`src/rtl/pulse_event_arbiter_if.sv`:
```
// pulse_event_arbiter_if: pulse inputs, event slot handshake and status flags
interface pulse_event_arbiter_if #(
  parameter int NUM_CH = 4,
  parameter int TS_W   = 16
);
  localparam int CH_W = (NUM_CH > 2) ? $clog2(NUM_CH) : 1;
  logic [NUM_CH-1:0] pulse_in;
  logic [NUM_CH-1:0] ch_en;
  logic              evt_ready;
  logic              ovf_clr;
  logic              evt_valid;
  logic [CH_W-1:0]   evt_ch;
  logic [TS_W-1:0]   evt_ts;
  logic [NUM_CH-1:0] pending;
  logic [NUM_CH-1:0] ovf;
  modport master (
    output pulse_in, ch_en, evt_ready, ovf_clr,
    input  evt_valid, evt_ch, evt_ts, pending, ovf
  );
  modport slave (
    input  pulse_in, ch_en, evt_ready, ovf_clr,
    output evt_valid, evt_ch, evt_ts, pending, ovf
  );
endinterface

```
`src/rtl/pulse_event_arbiter.sv`:
```
// pulse_event_arbiter: latches channel pulses and issues them round-robin through one event slot; PULSE_ARB_TIMESTAMP_EN adds timestamps
module pulse_event_arbiter #(
  parameter int NUM_CH = 4,
  parameter int TS_W   = 16
) (
  input logic clk,
  input logic rst,
  pulse_event_arbiter_if.slave bus
);
  localparam int CH_W = (NUM_CH > 2) ? $clog2(NUM_CH) : 1;
  logic [NUM_CH-1:0] pending_q, pending_d, ovf_q, ovf_d, elig, hit, won;
  logic [CH_W-1:0]   last_q, evt_ch_q, win;
  logic              evt_valid_q, load, grant, found;
  assign elig  = pending_q & bus.ch_en;
  assign hit   = bus.pulse_in & bus.ch_en;
  assign load  = !evt_valid_q || bus.evt_ready;
  assign grant = load && found;
  assign won   = grant ? (NUM_CH'(1) << win) : '0;
  // a pulse arriving on the edge its channel is granted re-arms the channel rather than overflowing
  assign pending_d = bus.ch_en & ((pending_q & ~won) | hit);
  assign ovf_d     = (ovf_q & ~{NUM_CH{bus.ovf_clr}}) | (hit & pending_q & ~won);
  // round-robin pick: lowest eligible channel above last_grant, else wrap to lowest eligible overall
  always_comb begin
    found = 1'b0;
    win   = '0;
    for (int c = NUM_CH - 1; c >= 0; c--) if (elig[c]) begin found = 1'b1; win = CH_W'(c); end
    for (int c = NUM_CH - 1; c >= 0; c--) if (elig[c] && c > int'(last_q)) win = CH_W'(c);
  end
  // pending/overflow flags and the event slot; last_grant only moves on a load
  always_ff @(posedge clk) begin
    if (rst) begin
      pending_q   <= '0;
      ovf_q       <= '0;
      evt_valid_q <= 1'b0;
      evt_ch_q    <= '0;
      last_q      <= CH_W'(NUM_CH - 1);
    end else begin
      pending_q <= pending_d;
      ovf_q     <= ovf_d;
      if (load) evt_valid_q <= found;
      if (grant) begin
        evt_ch_q <= win;
        last_q   <= win;
      end
    end
  end
`ifdef PULSE_ARB_TIMESTAMP_EN
  logic [TS_W-1:0]   ts_q, evt_ts_q;
  logic [TS_W-1:0]   stamp_q [NUM_CH];
  logic [NUM_CH-1:0] cap;
  assign cap = hit & (~pending_q | won);
  // free-running counter; a channel stamps when it newly latches, overflows keep the first stamp
  always_ff @(posedge clk) begin
    if (rst) begin
      ts_q     <= '0;
      evt_ts_q <= '0;
      for (int i = 0; i < NUM_CH; i++) stamp_q[i] <= '0;
    end else begin
      ts_q <= ts_q + 1'b1;
      if (grant) evt_ts_q <= stamp_q[win];
      for (int i = 0; i < NUM_CH; i++) if (cap[i]) stamp_q[i] <= ts_q;
    end
  end
  assign bus.evt_ts = evt_ts_q;
`else
  assign bus.evt_ts = '0;
`endif
  assign bus.evt_valid = evt_valid_q;
  assign bus.evt_ch    = evt_ch_q;
  assign bus.pending   = pending_q;
  assign bus.ovf       = ovf_q;
endmodule

```
`src/flat_wrapper.sv`:
```
// flat-port wrapper written by rule: the top's interface ports become plain ports
module pulse_event_arbiter_flat 
#(
  parameter int NUM_CH = 4,
  parameter int TS_W   = 16
)
  (clk, rst, bus_pulse_in, bus_ch_en, bus_evt_ready, bus_ovf_clr, bus_evt_valid, bus_evt_ch, bus_evt_ts, bus_pending, bus_ovf);
  pulse_event_arbiter_if #(.NUM_CH(NUM_CH), .TS_W(TS_W)) bus_i ();
  input logic clk;
  input logic rst;
  input wire logic [$bits(bus_i.pulse_in)-1:0] bus_pulse_in;
  input wire logic [$bits(bus_i.ch_en)-1:0] bus_ch_en;
  input wire logic [$bits(bus_i.evt_ready)-1:0] bus_evt_ready;
  input wire logic [$bits(bus_i.ovf_clr)-1:0] bus_ovf_clr;
  output wire logic [$bits(bus_i.evt_valid)-1:0] bus_evt_valid;
  output wire logic [$bits(bus_i.evt_ch)-1:0] bus_evt_ch;
  output wire logic [$bits(bus_i.evt_ts)-1:0] bus_evt_ts;
  output wire logic [$bits(bus_i.pending)-1:0] bus_pending;
  output wire logic [$bits(bus_i.ovf)-1:0] bus_ovf;
  assign bus_i.pulse_in = bus_pulse_in;
  assign bus_i.ch_en = bus_ch_en;
  assign bus_i.evt_ready = bus_evt_ready;
  assign bus_i.ovf_clr = bus_ovf_clr;
  assign bus_evt_valid = bus_i.evt_valid;
  assign bus_evt_ch = bus_i.evt_ch;
  assign bus_evt_ts = bus_i.evt_ts;
  assign bus_pending = bus_i.pending;
  assign bus_ovf = bus_i.ovf;
  pulse_event_arbiter #(.NUM_CH(NUM_CH), .TS_W(TS_W)) u_core (.clk(clk), .rst(rst), .bus(bus_i));
endmodule
```
`config.mk`:
```
export PLATFORM = ihp-sg13g2
export DESIGN_NAME = pulse_event_arbiter_flat
export DESIGN_NICKNAME = d
export VERILOG_FILES = /design/src/rtl/pulse_event_arbiter_if.sv /design/src/rtl/pulse_event_arbiter.sv /design/src/flat_wrapper.sv
export SDC_FILE = /design/constraint.sdc
export NUM_CORES = 1
export LEC_CHECK = 0
export BUFFER_PORTS_ARGS = -buffer_cell sg13g2_buf_1
export CORE_AREA = 30 30 93 96
export DETAILED_ROUTE_END_ITERATION = 10
export DIE_AREA = 0 0 123 126
export PLACE_DENSITY = 0.75
export SETUP_SLACK_MARGIN = 0.3
export SKIP_LAST_GASP = 1
export SLEW_MARGIN = 25
export SYNTH_ARGS = -nofsm -noshare
export SYNTH_HDL_FRONTEND = slang
export SYNTH_SLANG_ARGS = --single-unit
```
`constraint.sdc`:
```
create_clock -name clk -period 1.8 [get_ports clk]
set_clock_uncertainty 0.1 [all_clocks]
set_input_delay 0.09 -clock clk [delete_from_list [all_inputs] [get_ports clk]]
set_output_delay 0.09 -clock clk [all_outputs]
set_load 0.01 [all_outputs]
```
==> Word level (Yosys, flattened, before mapping) <==
Index checks and enable logic that the tools add are counted.
W data, S select, Z words.
{ "classes": {"muxes": 12, "reduce_logical": 6, "order_cmp": 3, "shifts": 1, "bitwise": 11} }
{ "op_table": {"columns": ["op", "count"], "rows": [
  ["$and A4 B4 Y4", 7],
  ["$mux W2", 7],
  ["$not A4 Y4", 2],
  ["$or A4 B4 Y4", 2],
  ["$gt A2 B2 Y1 const A", 2],
  ["$logic_and A1 B1 Y1", 4],
  ["$mux W1", 4],
  ["$mux W4", 1],
  ["$shl A1 B2 Y4 const A", 1],
  ["$gt A1 B2 Y1 const A", 1],
  ["$logic_not A1 Y1", 1],
  ["$logic_or A1 B1 Y1", 1]
]} }
{ "word_totals": {"out_inout_bits": 27, "ff_bits": 13, "elab_cells": 38, "inputBits": 12} }

==> Depth between registers and ports, before layout <==
Gate-level depths: netlist of run 1.
{ "depth": {"word_depth": 14, "ltp_mapped": 6, "ltp_nobuf": 5} }

==> Worst setup path after synthesis of run 1 <==
Ideal clock, no wire load.
{ "synth_timing": {"kind": "reg2reg", "startpoint": "reg u_core.pending_q[1], in the netlist u_core.bus.pending[1]", "endpoint": "reg u_core.ovf_q[3], in the netlist u_core.bus.ovf[3]", "path_stages_with_launch": 7, "t_arrival_ps": 828, "path_buffers": 1, "required_time_ps": 1578, "period_less_slack_ps": 1050, "setup_time_ps": 122, "slack_ps": 750, "path_cell_list": "dfrbpq_1 and2_1 buf_8 nand2_2 a221oi_1 a21o_1 o21ai_1"} }
{ "synth_via": {"elab_chain_cells": 11, "elab_cells_between_ends": 15, "cone_classes": "1 x shift; 8 x mux; 4 x bitwise; 2 x reduce/logical"} }
{ "synth_rtl": {"columns": ["item", "line", "rtl"], "rows": [
  ["start: declaration", "pulse_event_arbiter.sv:11", "logic [NUM_CH-1:0] pending_q, pending_d, ovf_q, ovf_d, elig, hit, won;"],
  ["start signal: assignment", "pulse_event_arbiter.sv:38", "pending_q <= pending_d;"],
  ["$and A4 B4 Y4 *", "pulse_event_arbiter.sv:14", "assign elig = pending_q & bus.ch_en;"],
  ["$mux W2 (2 in a row)", "pulse_event_arbiter.sv:26", "for (int c = NUM_CH - 1; c >= 0; c--) if (elig[c]) begin found = 1'b1; win = CH_W'(c); end"],
  ["$mux W2 (3 in a row)", "pulse_event_arbiter.sv:27", "for (int c = NUM_CH - 1; c >= 0; c--) if (elig[c] && c > int'(last_q)) win = CH_W'(c);"],
  ["$shl A1 B2 Y4", "pulse_event_arbiter.sv:18", "assign won = grant ? (NUM_CH'(1) << win) : '0;"],
  ["$mux W4 *", "pulse_event_arbiter.sv:18", null],
  ["$not A4 Y4 *", "pulse_event_arbiter.sv:21", "assign ovf_d = (ovf_q & ~{NUM_CH{bus.ovf_clr}}) | (hit & pending_q & ~won);"],
  ["$and A4 B4 Y4 *", "pulse_event_arbiter.sv:21", null],
  ["$or A4 B4 Y4 *", "pulse_event_arbiter.sv:21", null],
  ["end signal: assignment", "pulse_event_arbiter.sv:39", "ovf_q <= ovf_d;"],
  ["end: declaration", "pulse_event_arbiter.sv:11", null]
]} }
Mark *: on every way between the ends. The rest lies on a longest branch, timed or not.
A chain may end at the register's enable or synchronous reset.

==> Final worst setup path of run 1 <==
{ "layout_timing": {"startpoint": "in bus_ch_en[2]", "endpoint": "reg u_core.pending_q[1], in the netlist u_core.bus.pending[1]"} }
{ "layout_via": {"elab_chain_cells": 13, "elab_cells_between_ends": 18, "cone_classes": "1 x shift; 10 x mux; 5 x bitwise; 2 x reduce/logical"} }
{ "layout_rtl": {"columns": ["item", "line", "rtl"], "rows": [
  ["start: declaration", "flat_wrapper.sv:12", "input wire logic [$bits(bus_i.ch_en)-1:0] bus_ch_en;"],
  ["$and A4 B4 Y4 *", "pulse_event_arbiter.sv:14", null],
  ["$mux W2 (3 in a row)", "pulse_event_arbiter.sv:26", null],
  ["$mux W2 (3 in a row)", "pulse_event_arbiter.sv:27", null],
  ["$shl A1 B2 Y4", "pulse_event_arbiter.sv:18", null],
  ["$mux W4 *", "pulse_event_arbiter.sv:18", null],
  ["$not A4 Y4 *", "pulse_event_arbiter.sv:20", "assign pending_d = bus.ch_en & ((pending_q & ~won) | hit);"],
  ["$and A4 B4 Y4 *", "pulse_event_arbiter.sv:20", null],
  ["$or A4 B4 Y4 *", "pulse_event_arbiter.sv:20", null],
  ["$and A4 B4 Y4 *", "pulse_event_arbiter.sv:20", null]
]} }
Marks and branches as above.

==> results of run 1 <==
-- per-layer routing --
layer,vias to the layer above,global-route usage,wire length (um)
Metal5,-,0,0
Metal2,360,0.0884,2030
Metal1,411,-,-
Metal4,0,0,103
Metal3,27,0.0522,1650
-- logic make-up after synthesis --
logic type | after synthesis | share of synthesized area
AO/OA/AOI/OAI | 21 | 0.151
buffers and inverters | 20 | 0.105
flip-flops | 13 | 0.428
multiplexers | 1 | 0.0134
other | 2 | 0.00976
AND/OR/NAND/NOR | 47 | 0.293
-- critical path, stage by stage --
cell	delay, ns
dlygate4sd3_1	0.35
buf_1	0.09
nand2_2	0.11
nand4_1	0.10
nand4_1	0.19
and2_1	0.13
a221oi_1	0.13
-- report_power, final --
group	switching, mW	internal, mW
clock	0.0630	0.0353
combinational	0.0549	0.0348
sequential	0.0107	0.405
total	0.129	0.475
-- cells in the mapped netlist --
library cell,count
buf_1,16
dfrbpq_1,13
nand2_1,12
o21ai_1,9
nand3_1,7
and2_1,6
nor2_1,5
nand4_1,4
a21oi_1,3
a221oi_1,3
a22oi_1,3
inv_1,3
nand3b_1,3
a21o_1,2
and4_1,2
nand2_2,2
nand2b_1,2
a21oi_2,1
and3_1,1
buf_8,1
mux2_2,1
nor2b_1,1
nor3_1,1
or3_1,1
tiehi,1
tielo,1
-- worst min path at each step --
stage                                from                    end  slack (ns)
after floorplan                       rst  u_core.bus.pending[2]        0.04
after detailed placement  bus_pulse_in[2]      u_core.bus.ovf[2]        0.17
final                     bus_pulse_in[0]      u_core.bus.ovf[0]        0.01
after global placement    bus_pulse_in[3]      u_core.bus.ovf[3]        0.17
after CTS                 bus_pulse_in[0]      u_core.bus.ovf[0]        0.01
after global routing      bus_pulse_in[0]      u_core.bus.ovf[0]       0.009
-- registers in the layout, summed over array words and instances, names as in the netlist --
register	cells
u_core.bus.evt_valid	1
u_core.bus.pending	4
u_core.bus.evt_ch	2
u_core.bus.ovf	4
u_core.last_q	2
-- area by class of cell --
class,instances,area (um^2)
fill,264,2200
multi-input combinational,69,680
sequential,13,637
timing repair buffer,27,232
tie,29,210
clock buffer,3,27.2
inverter,3,16.3
clock inverter,1,5.44
-- stage by stage --
| step | hold WS [ns] | util |
|---|---|---|
| 2_1_floorplan | 0.0427 | - |
| 3_5_place_dp | 0.174 | 0.427 |
| 6_report | 0.0150 | 0.451 |
| 3_3_place_gp | 0.171 | 0.427 |
| 5_1_grt | 0.00863 | 0.451 |
| 4_1_cts | 0.00988 | 0.447 |
-- repair_timing --
item,CTS,global route
hold endpoints to repair,4,1
setup endpoints to repair,0,0
hold buffers,3,1
setup buffers,0,0
==> results.md, run 1 <==
- Placed Cells incl. Taps: 137
- Ys Warns: 1
- Measured slew at the worst slew-check pin: 0.190 ns
- # nets final: 158
- Register-to-register setup slack: 0.58 ns
- R2R Path Start: u_core.bus.pending[0]
- Initial core utilization: 0.371
- I/O Buffers: 22
- Worst setup path startpoint: bus_ch_en[2]
- Final worst slack: 0.557 ns
- Top cells by area, synth: dfrbpq_1 (43%), buf_1 (7.8%), nand2_1 (5.9%)
- Avg Cell Area, Syn: 14.3 um^2
- CP Max Fanout: 7
- Commonest cells after routing, fill and taps aside: buf_1 (23), tielo (16), dfrbpq_1 (13), tiehi (13), nand2_1 (12)
- Area growth, synth to finish: 21.6%
- Clock Tree Root: buf_2
- Final hold violation count: 0
- Worst r2r path cells: 5
- Reg clk slew, reported paths: 0.08 ns
- TritonCTS clock tree: built
- DRC violation total after the first TritonRoute iteration: 64
- Synth top area share: 0.428
- Unrepaired setup endpoints after global routing: no
- Most common cell after layout, fill and taps aside: buf_1
- Required time worst endpoint: 1.74 ns
- DIE AREA: roughly 15,000 um^2
- HP Class: primary input to flop
- Via count: 798
- Rows: 17
- Total Routed Length: 3.79 mm
- Max-fanout violation count: 0
- Maximum capacitance violations: 0
- GRT Total Usage: 0.0340
- Largest net degree at the start of global routing: 9
- WHS Path Cells: 3
- Final routed DRC violation total: 0
- Clock Latency Late Sink: 0.18 ns
- Critical path class: primary input to flop
- Num CTS Buffers: 3
- Post-place setup slack: about 0.60 ns
- Core Box Area: about 4000 um^2
- Placement-stage cell area: 1710 um^2
- Post-CTS resize count: 0
- Worst r2r dst: u_core.bus.pending[1]
- Worst setup SP type: primary input
- Vias per cell: 5.50
- Num ports: 39
- Clock buffer depth: 2
- Final GP Congestion: 0.549
- Routed len/inst: 26.1 um
- Setup TNS after final layout: 0 ns
- Post-route design area: 1810 um^2
- DP HPWL: 3.23 mm
- Ant diodes: 0
- Min cycle time layout: 1.24 ns
- Pwr Total: roughly 0.60 mW
- Period utilization: 0.691
- Power Density: 334 nW/um^2
- Mapped cell area: 1490 um^2
- GRT Residual Overflow: 0
- Die boundary height: 126 um
- Worst Path Arrival: between 1 and 1.5 ns
- Post-synthesis register bit count: 13
- Post-synthesis cell count: around 100
- Synth area leader: dfrbpq_1
- 1st-pass router iterations: 4
- Post-synthesis sequential area ratio: 0.428
- Setup violations, final: 0
- Status: finished, final reports clean
- Element type at the critical path end: flop
- N_taps: 0
- Non-Filler Instances: approximately 150
- CP endpoint: u_core.bus.pending[1]
- Max IR drop VDD: 1.73 mV
- Leakage: 141 nW
- Netlist cell types: 26
- Clock sink count: 13
- Slew margin rel.: 0.924
- Fin. max-slew vios: 0
- Share of cells above drive strength 1: 0.0483
- First-pass GRT wire length: roughly 5.6 mm
- Die W: between 100 and 150 um
- Max Freq: roughly 0.8 GHz
- Vias in the first global route: 782
- Initial antenna violation count: 0
- Clock H-tree levels: 1
- Post-DRT Antenna Nets: 0
Power figures use the tool's default switching activity.
==> inputs of run 2 (changes only) <==
--- a/config.mk
+++ b/config.mk
@@ -5,6 +5,7 @@
 export SDC_FILE = /design/constraint.sdc
 export NUM_CORES = 1
 export LEC_CHECK = 0
+export ABC_AREA = 1
 export BUFFER_PORTS_ARGS = -buffer_cell sg13g2_buf_1
 export CORE_AREA = 30 30 93 96
 export DETAILED_ROUTE_END_ITERATION = 10
==> constraint.sdc (replaced) <==
create_clock -name clk -period 1.05 [get_ports clk]
set_clock_uncertainty 0.1 [all_clocks]
set_input_delay 0.0525 -clock clk [delete_from_list [all_inputs] [get_ports clk]]
set_output_delay 0.0525 -clock clk [all_outputs]
set_load 0.01 [all_outputs]
==> run 2 against run 1 <==
  * The flow now finishes with violations (negative setup slack)
  * Global-route usage down 0.32 points
  * Clock power increased by 62%
  * Clock-buffer cell count unchanged
  * Wire length shrank 11%
  * Utilization up 3.8 points
  * Critical endpoint is now u_core.bus.ovf[1]
  * Largest power group unchanged
==> results.md, run 2 <==
- Final hold violation count: 0
- Post-synthesis cell count: 102
- Cells along the critical path: nand2_2, nand2_2, o21ai_1, buf_2, a21oi_2, nand2_2, nand3_1, a21oi_1
- Worst Path Arrival: slightly above 1 ns
- Netlist cell types: 17
- DRC violation total after the first TritonRoute iteration: 32
- Area growth, synth to finish: 41.3%
- CP dominant cell by count: nand2_2
- Placement-stage cell area: 1690 um^2
- Post-DRT Antenna Nets: 0
- 1st-pass router iterations: 4
- GRT Residual Overflow: 0
- Initial core utilization: 0.346
- CP peak stage delay: between 0.2 and 0.25 ns
- Pwr Total: 1.03 mW
- Prevailing post-synth register cell: dfrbpq_1
- Clock buffer depth: 2
- Vias per cell: 4.56
- Power Density: 524 nW/um^2
- Critical path class: flop to flop
- WHS Path Cells: 3
- Leakage: 137 nW
- Worst r2r path cells: 8
- Total Routed Length: approximately 3.4 mm
- Unrepaired setup endpoints after global routing: yes
- Reg clk slew, reported paths: 0.08 ns
- Mapped cell area: 1390 um^2
- Vias in the first global route: 802
- Final GP Congestion: approximately 0.52
- Share of cells above drive strength 1: 0.281
- Max Freq: approximately 0.94 GHz
- HP Class: primary input to flop
- Fill count: 244
- Period utilization: 1.01
- Initial antenna violation count: 0
- Ant diodes: 0
- WP depth: 8
- Element type at the critical path end: flop
- Fin. max-slew vios: 0
- Top cells by area, synth: dfrbpq_1 (46%), nand2_1 (9.9%), buf_1 (8.9%)
- Final worst slack: -0.00846 ns
- Rows: 17
- First-pass GRT wire length: 5.19 mm
- Die W: 123 um
- DP HPWL: 2.76 mm
- Min cycle time layout: 1.06 ns
- Num CTS Buffers: 3
- Status: finished, violations left
- Clock Latency Late Sink: 0.17 ns
- Required time worst endpoint: 1.00 ns
- Setup violations, final: 3
- Post-synthesis sequential area ratio: 0.459
- Avg Cell Area, Syn: 13.6 um^2
- Ys Warns: 1
- Maximum capacitance violations: 0
- Worst setup SP type: flop
- Max IR drop VDD: 2.85 mV
- Synth area leader: dfrbpq_1
- Most common cell after layout, fill and taps aside: buf_1
- Core Box Area: 4010 um^2
- Max-fanout violation count: 0
- Slowest CP cell: dfrbpq_2
- Most common cell in the synthesized netlist: nand2_1
- GRT Total Usage: 0.0309
- CP Max Fanout: 4
- Clock sink count: 13
- Final routed DRC violation total: 0
- Clock Tree Root: buf_2
- WP buf/inv: 1
- Commonest cells after routing, fill and taps aside: buf_1 (34), nand2_2 (20), tielo (16), tiehi (13)
- Synth cell count leaders: nand2_1 (19), buf_1 (17), dfrbpq_1 (13)
- Die boundary height: 126 um
- I/O Buffers: 22
- TritonCTS clock tree: built
- Post-synthesis register bit count: 13
- Routed len/inst: 21.1 um
- Via count: 730
- # nets final: 173
- Register-to-register setup slack: -0.008 ns
- Synth top area share: 0.459
- Measured slew at the worst slew-check pin: 0.164 ns
- Num ports: 39
- Slew margin rel.: 0.934
- N_taps: 0
- Post-route design area: 1960 um^2
- Clock H-tree levels: 1
- DIE AREA: roughly 15,000 um^2
- Largest net degree at the start of global routing: 9
- CP top delay family: simple AND/OR/NAND/NOR gates
- Failing checks: negative setup slack
run 2: changes by cell type after synthesis, moves of 5 or more:
cell     change
nand2_1      +7
nand3_1      -5
a21oi_1      +9
and2_1       -6
o21ai_1      -7
nand2_2      +8
inv_1        +5
run 2: cell families after synthesis:
| kind of cell | count (synthesis) | synth area share |
|---|---|---|
| simple gates | 41 | 0.251 |
| buf+inv | 27 | 0.136 |
| compound gates | 19 | 0.144 |
| flops | 13 | 0.459 |
| other cells | 2 | 0.0105 |
run 2: timing repair:
item	in CTS	in global routing
setup endpoints to repair	13	13
endpoints found under the hold margin	9	0
resized for setup	11	3
setup buffers	7	2
pin swaps	6	7
hold buffers	8	0
run 2: cell type report:
class	instances	area, um^2	share of cell area
Clock inverter	1	5.44	0.00278
Multi-Input combinational cell	60	615	0.314
Clock buffer	3	27.2	0.0139
Inverter	9	54.4	0.0278
Sequential cell	13	644	0.328
Timing Repair Buffer	45	405	0.206
Tie cell	29	210	0.107
run 2: worst paths after layout:
path / from / end
hold / removal: bus_evt_ready / u_core.bus.evt_valid
setup reg to reg: u_core.bus.pending[3] / u_core.bus.ovf[1]
hold reg to reg: u_core.bus.ovf[0] / u_core.bus.ovf[0]
setup / recovery: u_core.bus.pending[3] / u_core.bus.ovf[1]
run 2: metrics by stage:
| step | hold slack (ns) | worst slack, ns | util | cells | setup TNS [ns] |
|---|---|---|---|---|---|
| floorplan | 0.0112 | 0.0744 | - | 129 | 0 |
| global placement | 0.142 | 0.00752 | 0.420 | 139 | 0 |
| detailed placement | 0.153 | -0.0236 | 0.420 | 139 | -0.0709 |
| CTS | -0.00890 | 0.00694 | 0.483 | 158 | 0 |
| global route | 0.0114 | -0.0889 | 0.489 | 160 | -0.667 |
| finish | 0.00143 | -0.00846 | 0.489 | 160 | -0.0191 |
run 2: report_power, final:
group          internal, mW  switching, mW  total (mW)
combinational        0.0661         0.0968       0.163
clock                0.0604         0.0991       0.160
sequential            0.693         0.0130       0.706
total                 0.820          0.209        1.03
run 2: routing by layer:
metal   track usage  wire, um  vias to the layer above
Metal1            -         -                      400
Metal2       0.0759      1790                      319
Metal3       0.0507      1540                       11
Metal4            0        39                        0
Metal5            0         0                        -
run 2: worst register-to-register path: cells and delay by family, from the launching register on:
kind | cells | stage delay [ns]
AOI/OAI and AO/OA | 3 | 0.24
buffers and inverters | 1 | 0.12
DFF | 1 | 0.21
and+or+nand+nor | 4 | 0.27
==> inputs of run 3 (changes only) <==
--- a/config.mk
+++ b/config.mk
@@ -10,7 +10,8 @@
 export CORE_AREA = 30 30 93 96
 export DETAILED_ROUTE_END_ITERATION = 10
 export DIE_AREA = 0 0 123 126
-export PLACE_DENSITY = 0.75
+export GPL_TIMING_DRIVEN = 0
+export PLACE_DENSITY = 0.73
 export SETUP_SLACK_MARGIN = 0.3
 export SKIP_LAST_GASP = 1
 export SLEW_MARGIN = 25
==> run 3 against run 2 <==
  * The run ends with negative hold slack, negative setup slack unresolved
  * Total power up 3.2%
  * Sequential share of layout area decreased by 2.3 points
  * Register-to-register slack about the same
  * Worst hold slack worse by 0.019 ns
  * Clock-buffer cell count unchanged
  * Design area rose by 7.6%
  * Die area is the same
  * Wire length increased by 2.5%
  * Non-clock buffer count rose by 12
  * Critical path type unchanged
  * Critical endpoint is now u_core.bus.ovf[3]
==> results.md, run 3 (same netlist as run 2, synthesis figures left out) <==
- Status: finished, violations left
- Failing checks: negative hold slack, negative setup slack
- Worst r2r path cells: 8
- Hold slack: -0.0172 ns
- Share of cells above drive strength 1: 0.279
- Slowest CP cell: dfrbpq_2
- Worst Path Arrival: 1.01 ns
- N_taps: 0
- GRT Residual Overflow: 0
- CP dominant cell by count: nand2_2
- Register-to-register setup slack: -0.004 ns
- Clock buffer depth: 2
- 1st-pass router iterations: 4
- Vias per cell: 4.21
- Setup TNS after final layout: -0.00434 ns
- Initial core utilization: 0.346
- CP peak stage delay: roughly 0.21 ns
- Critical path class: flop to flop
- CP Max Fanout: 4
- Hold Path Sink: u_core.bus.evt_valid
- First-pass GRT wire length: 5.08 mm
- Clock share of power: 0.155
- P_sw: between 0.2 and 0.25 mW
- Max IR drop VDD: just under 8 mV
- Final worst slack: -0.00434 ns
- Clock Tree Root: buf_2
- Clock Latency Late Sink: 0.18 ns
- Via count: roughly 720
- R2R Path Start: u_core.bus.pending[1]
- Final GP Congestion: 0.522
- Element type at the critical path end: flop
- Seq pwr share: 0.667
- Setup violations, final: 1
- # nets final: about 190
- CP top delay family: compound AO/OA/AOI/OAI gates
- GRT Total Usage: 0.0300
- Reg clk slew, reported paths: 0.08 ns
- Maximum capacitance violations: 0
- Gate power share: 0.179
- Initial antenna violation count: 0
- Clock sink count: 13
- Final Util: 0.526
- Worst r2r dst: u_core.bus.ovf[3]
- WHS Path Cells: 3
- Final routed DRC violation total: 0
- Hold wc startpoint: bus_evt_ready
- CTS hold repair buffers: 9
- Num CTS Buffers: 3
- Wl on Metal2: 1.97 mm
- Sw frac: 0.210
- WP buf/inv: 1
- Measured slew at the worst slew-check pin: slightly above 0.2 ns
- Leakage: about 130 nW
- Total Routed Length: 3.45 mm
- Num ports: 39
- Routed len/inst: about 20 um
- Max Freq: about 0.95 GHz
- DP HPWL: 2.85 mm
- Post-place setup slack: between 0.01 and 0.015 ns
- Most common cell after layout, fill and taps aside: buf_1
- Ant diodes: 0
- Metal3 wire len: 1.46 mm
- Placement-stage cell area: 1790 um^2
- Metal4 Routed Length: about 22 um
- Worst setup SP type: flop
- Core Box Area: 4010 um^2
- Clock H-tree levels: 1
- Final hold violation count: 1
- Die W: 123 um
- Die boundary height: 126 um
- Fin. max-slew vios: 0
- DRC violation total after the first TritonRoute iteration: 46
- Slew margin rel.: 0.917
- Max-fanout violation count: 0
- Commonest cells after routing, fill and taps aside: buf_1 (46), nand2_2 (20), tielo (16), tiehi (13), a21oi_2 (11)
- Post-route design area: roughly 2100 um^2
- Area growth, synth to finish: 52.0%
- TritonCTS clock tree: built
- Largest net degree at the start of global routing: 9
- I/O Buffers: 22
- Internal Power: 0.839 mW
- HP Class: primary input to flop
- Rows: 17
- Unrepaired setup endpoints after global routing: yes
- Cells along the critical path: nand2_2, nand2_2, o21ai_1, buf_4, nor2_2, a21oi_2, nand2_2, a21oi_2
- Post-DRT Antenna Nets: 0
- Min cycle time layout: 1.05 ns
- Period utilization: 1.00
- Required time worst endpoint: ~1 ns
- Power Density: 503 nW/um^2
- Vias in the first global route: 775
- DIE AREA: approximately 15,000 um^2
## run 3: changes by cell type in the layout (fill, tap and decap cells not counted), moves of 3 or more
cell and delta:
a21oi_1 -3, a21oi_2 +3, buf_1 +12, buf_2 -3
## run 3: worst max path at each step
stage,startpoint,slack [ns],endpoint,depth (start not counted)
2_1_floorplan,u_core.bus.pending[3],0.07,u_core.bus.ovf[2],8
3_3_place_gp,u_core.bus.pending[1],0.03,u_core.bus.ovf[2],8
3_5_place_dp,u_core.bus.pending[3],0.01,u_core.bus.ovf[2],8
4_1_cts,u_core.bus.pending[3],0.01,u_core.bus.ovf[1],8
5_1_grt,u_core.bus.pending[1],-0.09,u_core.bus.ovf[3],8
6_report,u_core.bus.pending[1],-0.004,u_core.bus.ovf[3],8
## run 3: metal layers
metal / share of wire / vias up / track usage
Metal2: 0.57 / 295 / 0.0786
Metal5: 0 / - / 0
Metal1: - / 425 / -
Metal3: 0.42 / 4 / 0.0457
Metal4: 0.0064 / 0 / 0
## run 3: worst reg2reg max path, stage delays in order, from the launching register on
cell and delay, ns:
dfrbpq_2 0.21, nand2_2 0.06, nand2_2 0.07, o21ai_1 0.11
buf_4 0.13, nor2_2 0.05, a21oi_2 0.09, nand2_2 0.07
a21oi_2 0.06
## run 3: through the flow
stage	cells	power, mW
after floorplan	129	0.812
after global placement	151	0.849
after detailed placement	152	0.854
after CTS	171	1.06
after global routing	172	1.10
final	172	1.06
## run 3: cell type report
type                    instances  area (um^2)
fillers                       241         1900
repair buffers                 39          381
plain buffers                  18          138
inverters                       9         65.3
flip-flops and latches         13          644
clock buffers                   3         27.2
tie cells                      29          210
multi-input cells              60          639
clock inverters                 1         5.44
## run 3: what timing repair did
item                                    in CTS  in global routing
hold endpoints to repair                    12                  1
pin swaps                                    6                  3
gates cloned                                 0                  0
endpoints found under the setup margin      13                 13
resized for setup                           12                  6
setup buffers                                6                  1
## run 3: power groups by stage
stage	combinational [mW]	clock, mW	sequential, mW
after detailed placement	0.135	0	0.719
after floorplan	0.0913	0	0.721
after global routing	0.212	0.182	0.708
after CTS	0.178	0.173	0.706
after global placement	0.131	0	0.718
final	0.190	0.164	0.708
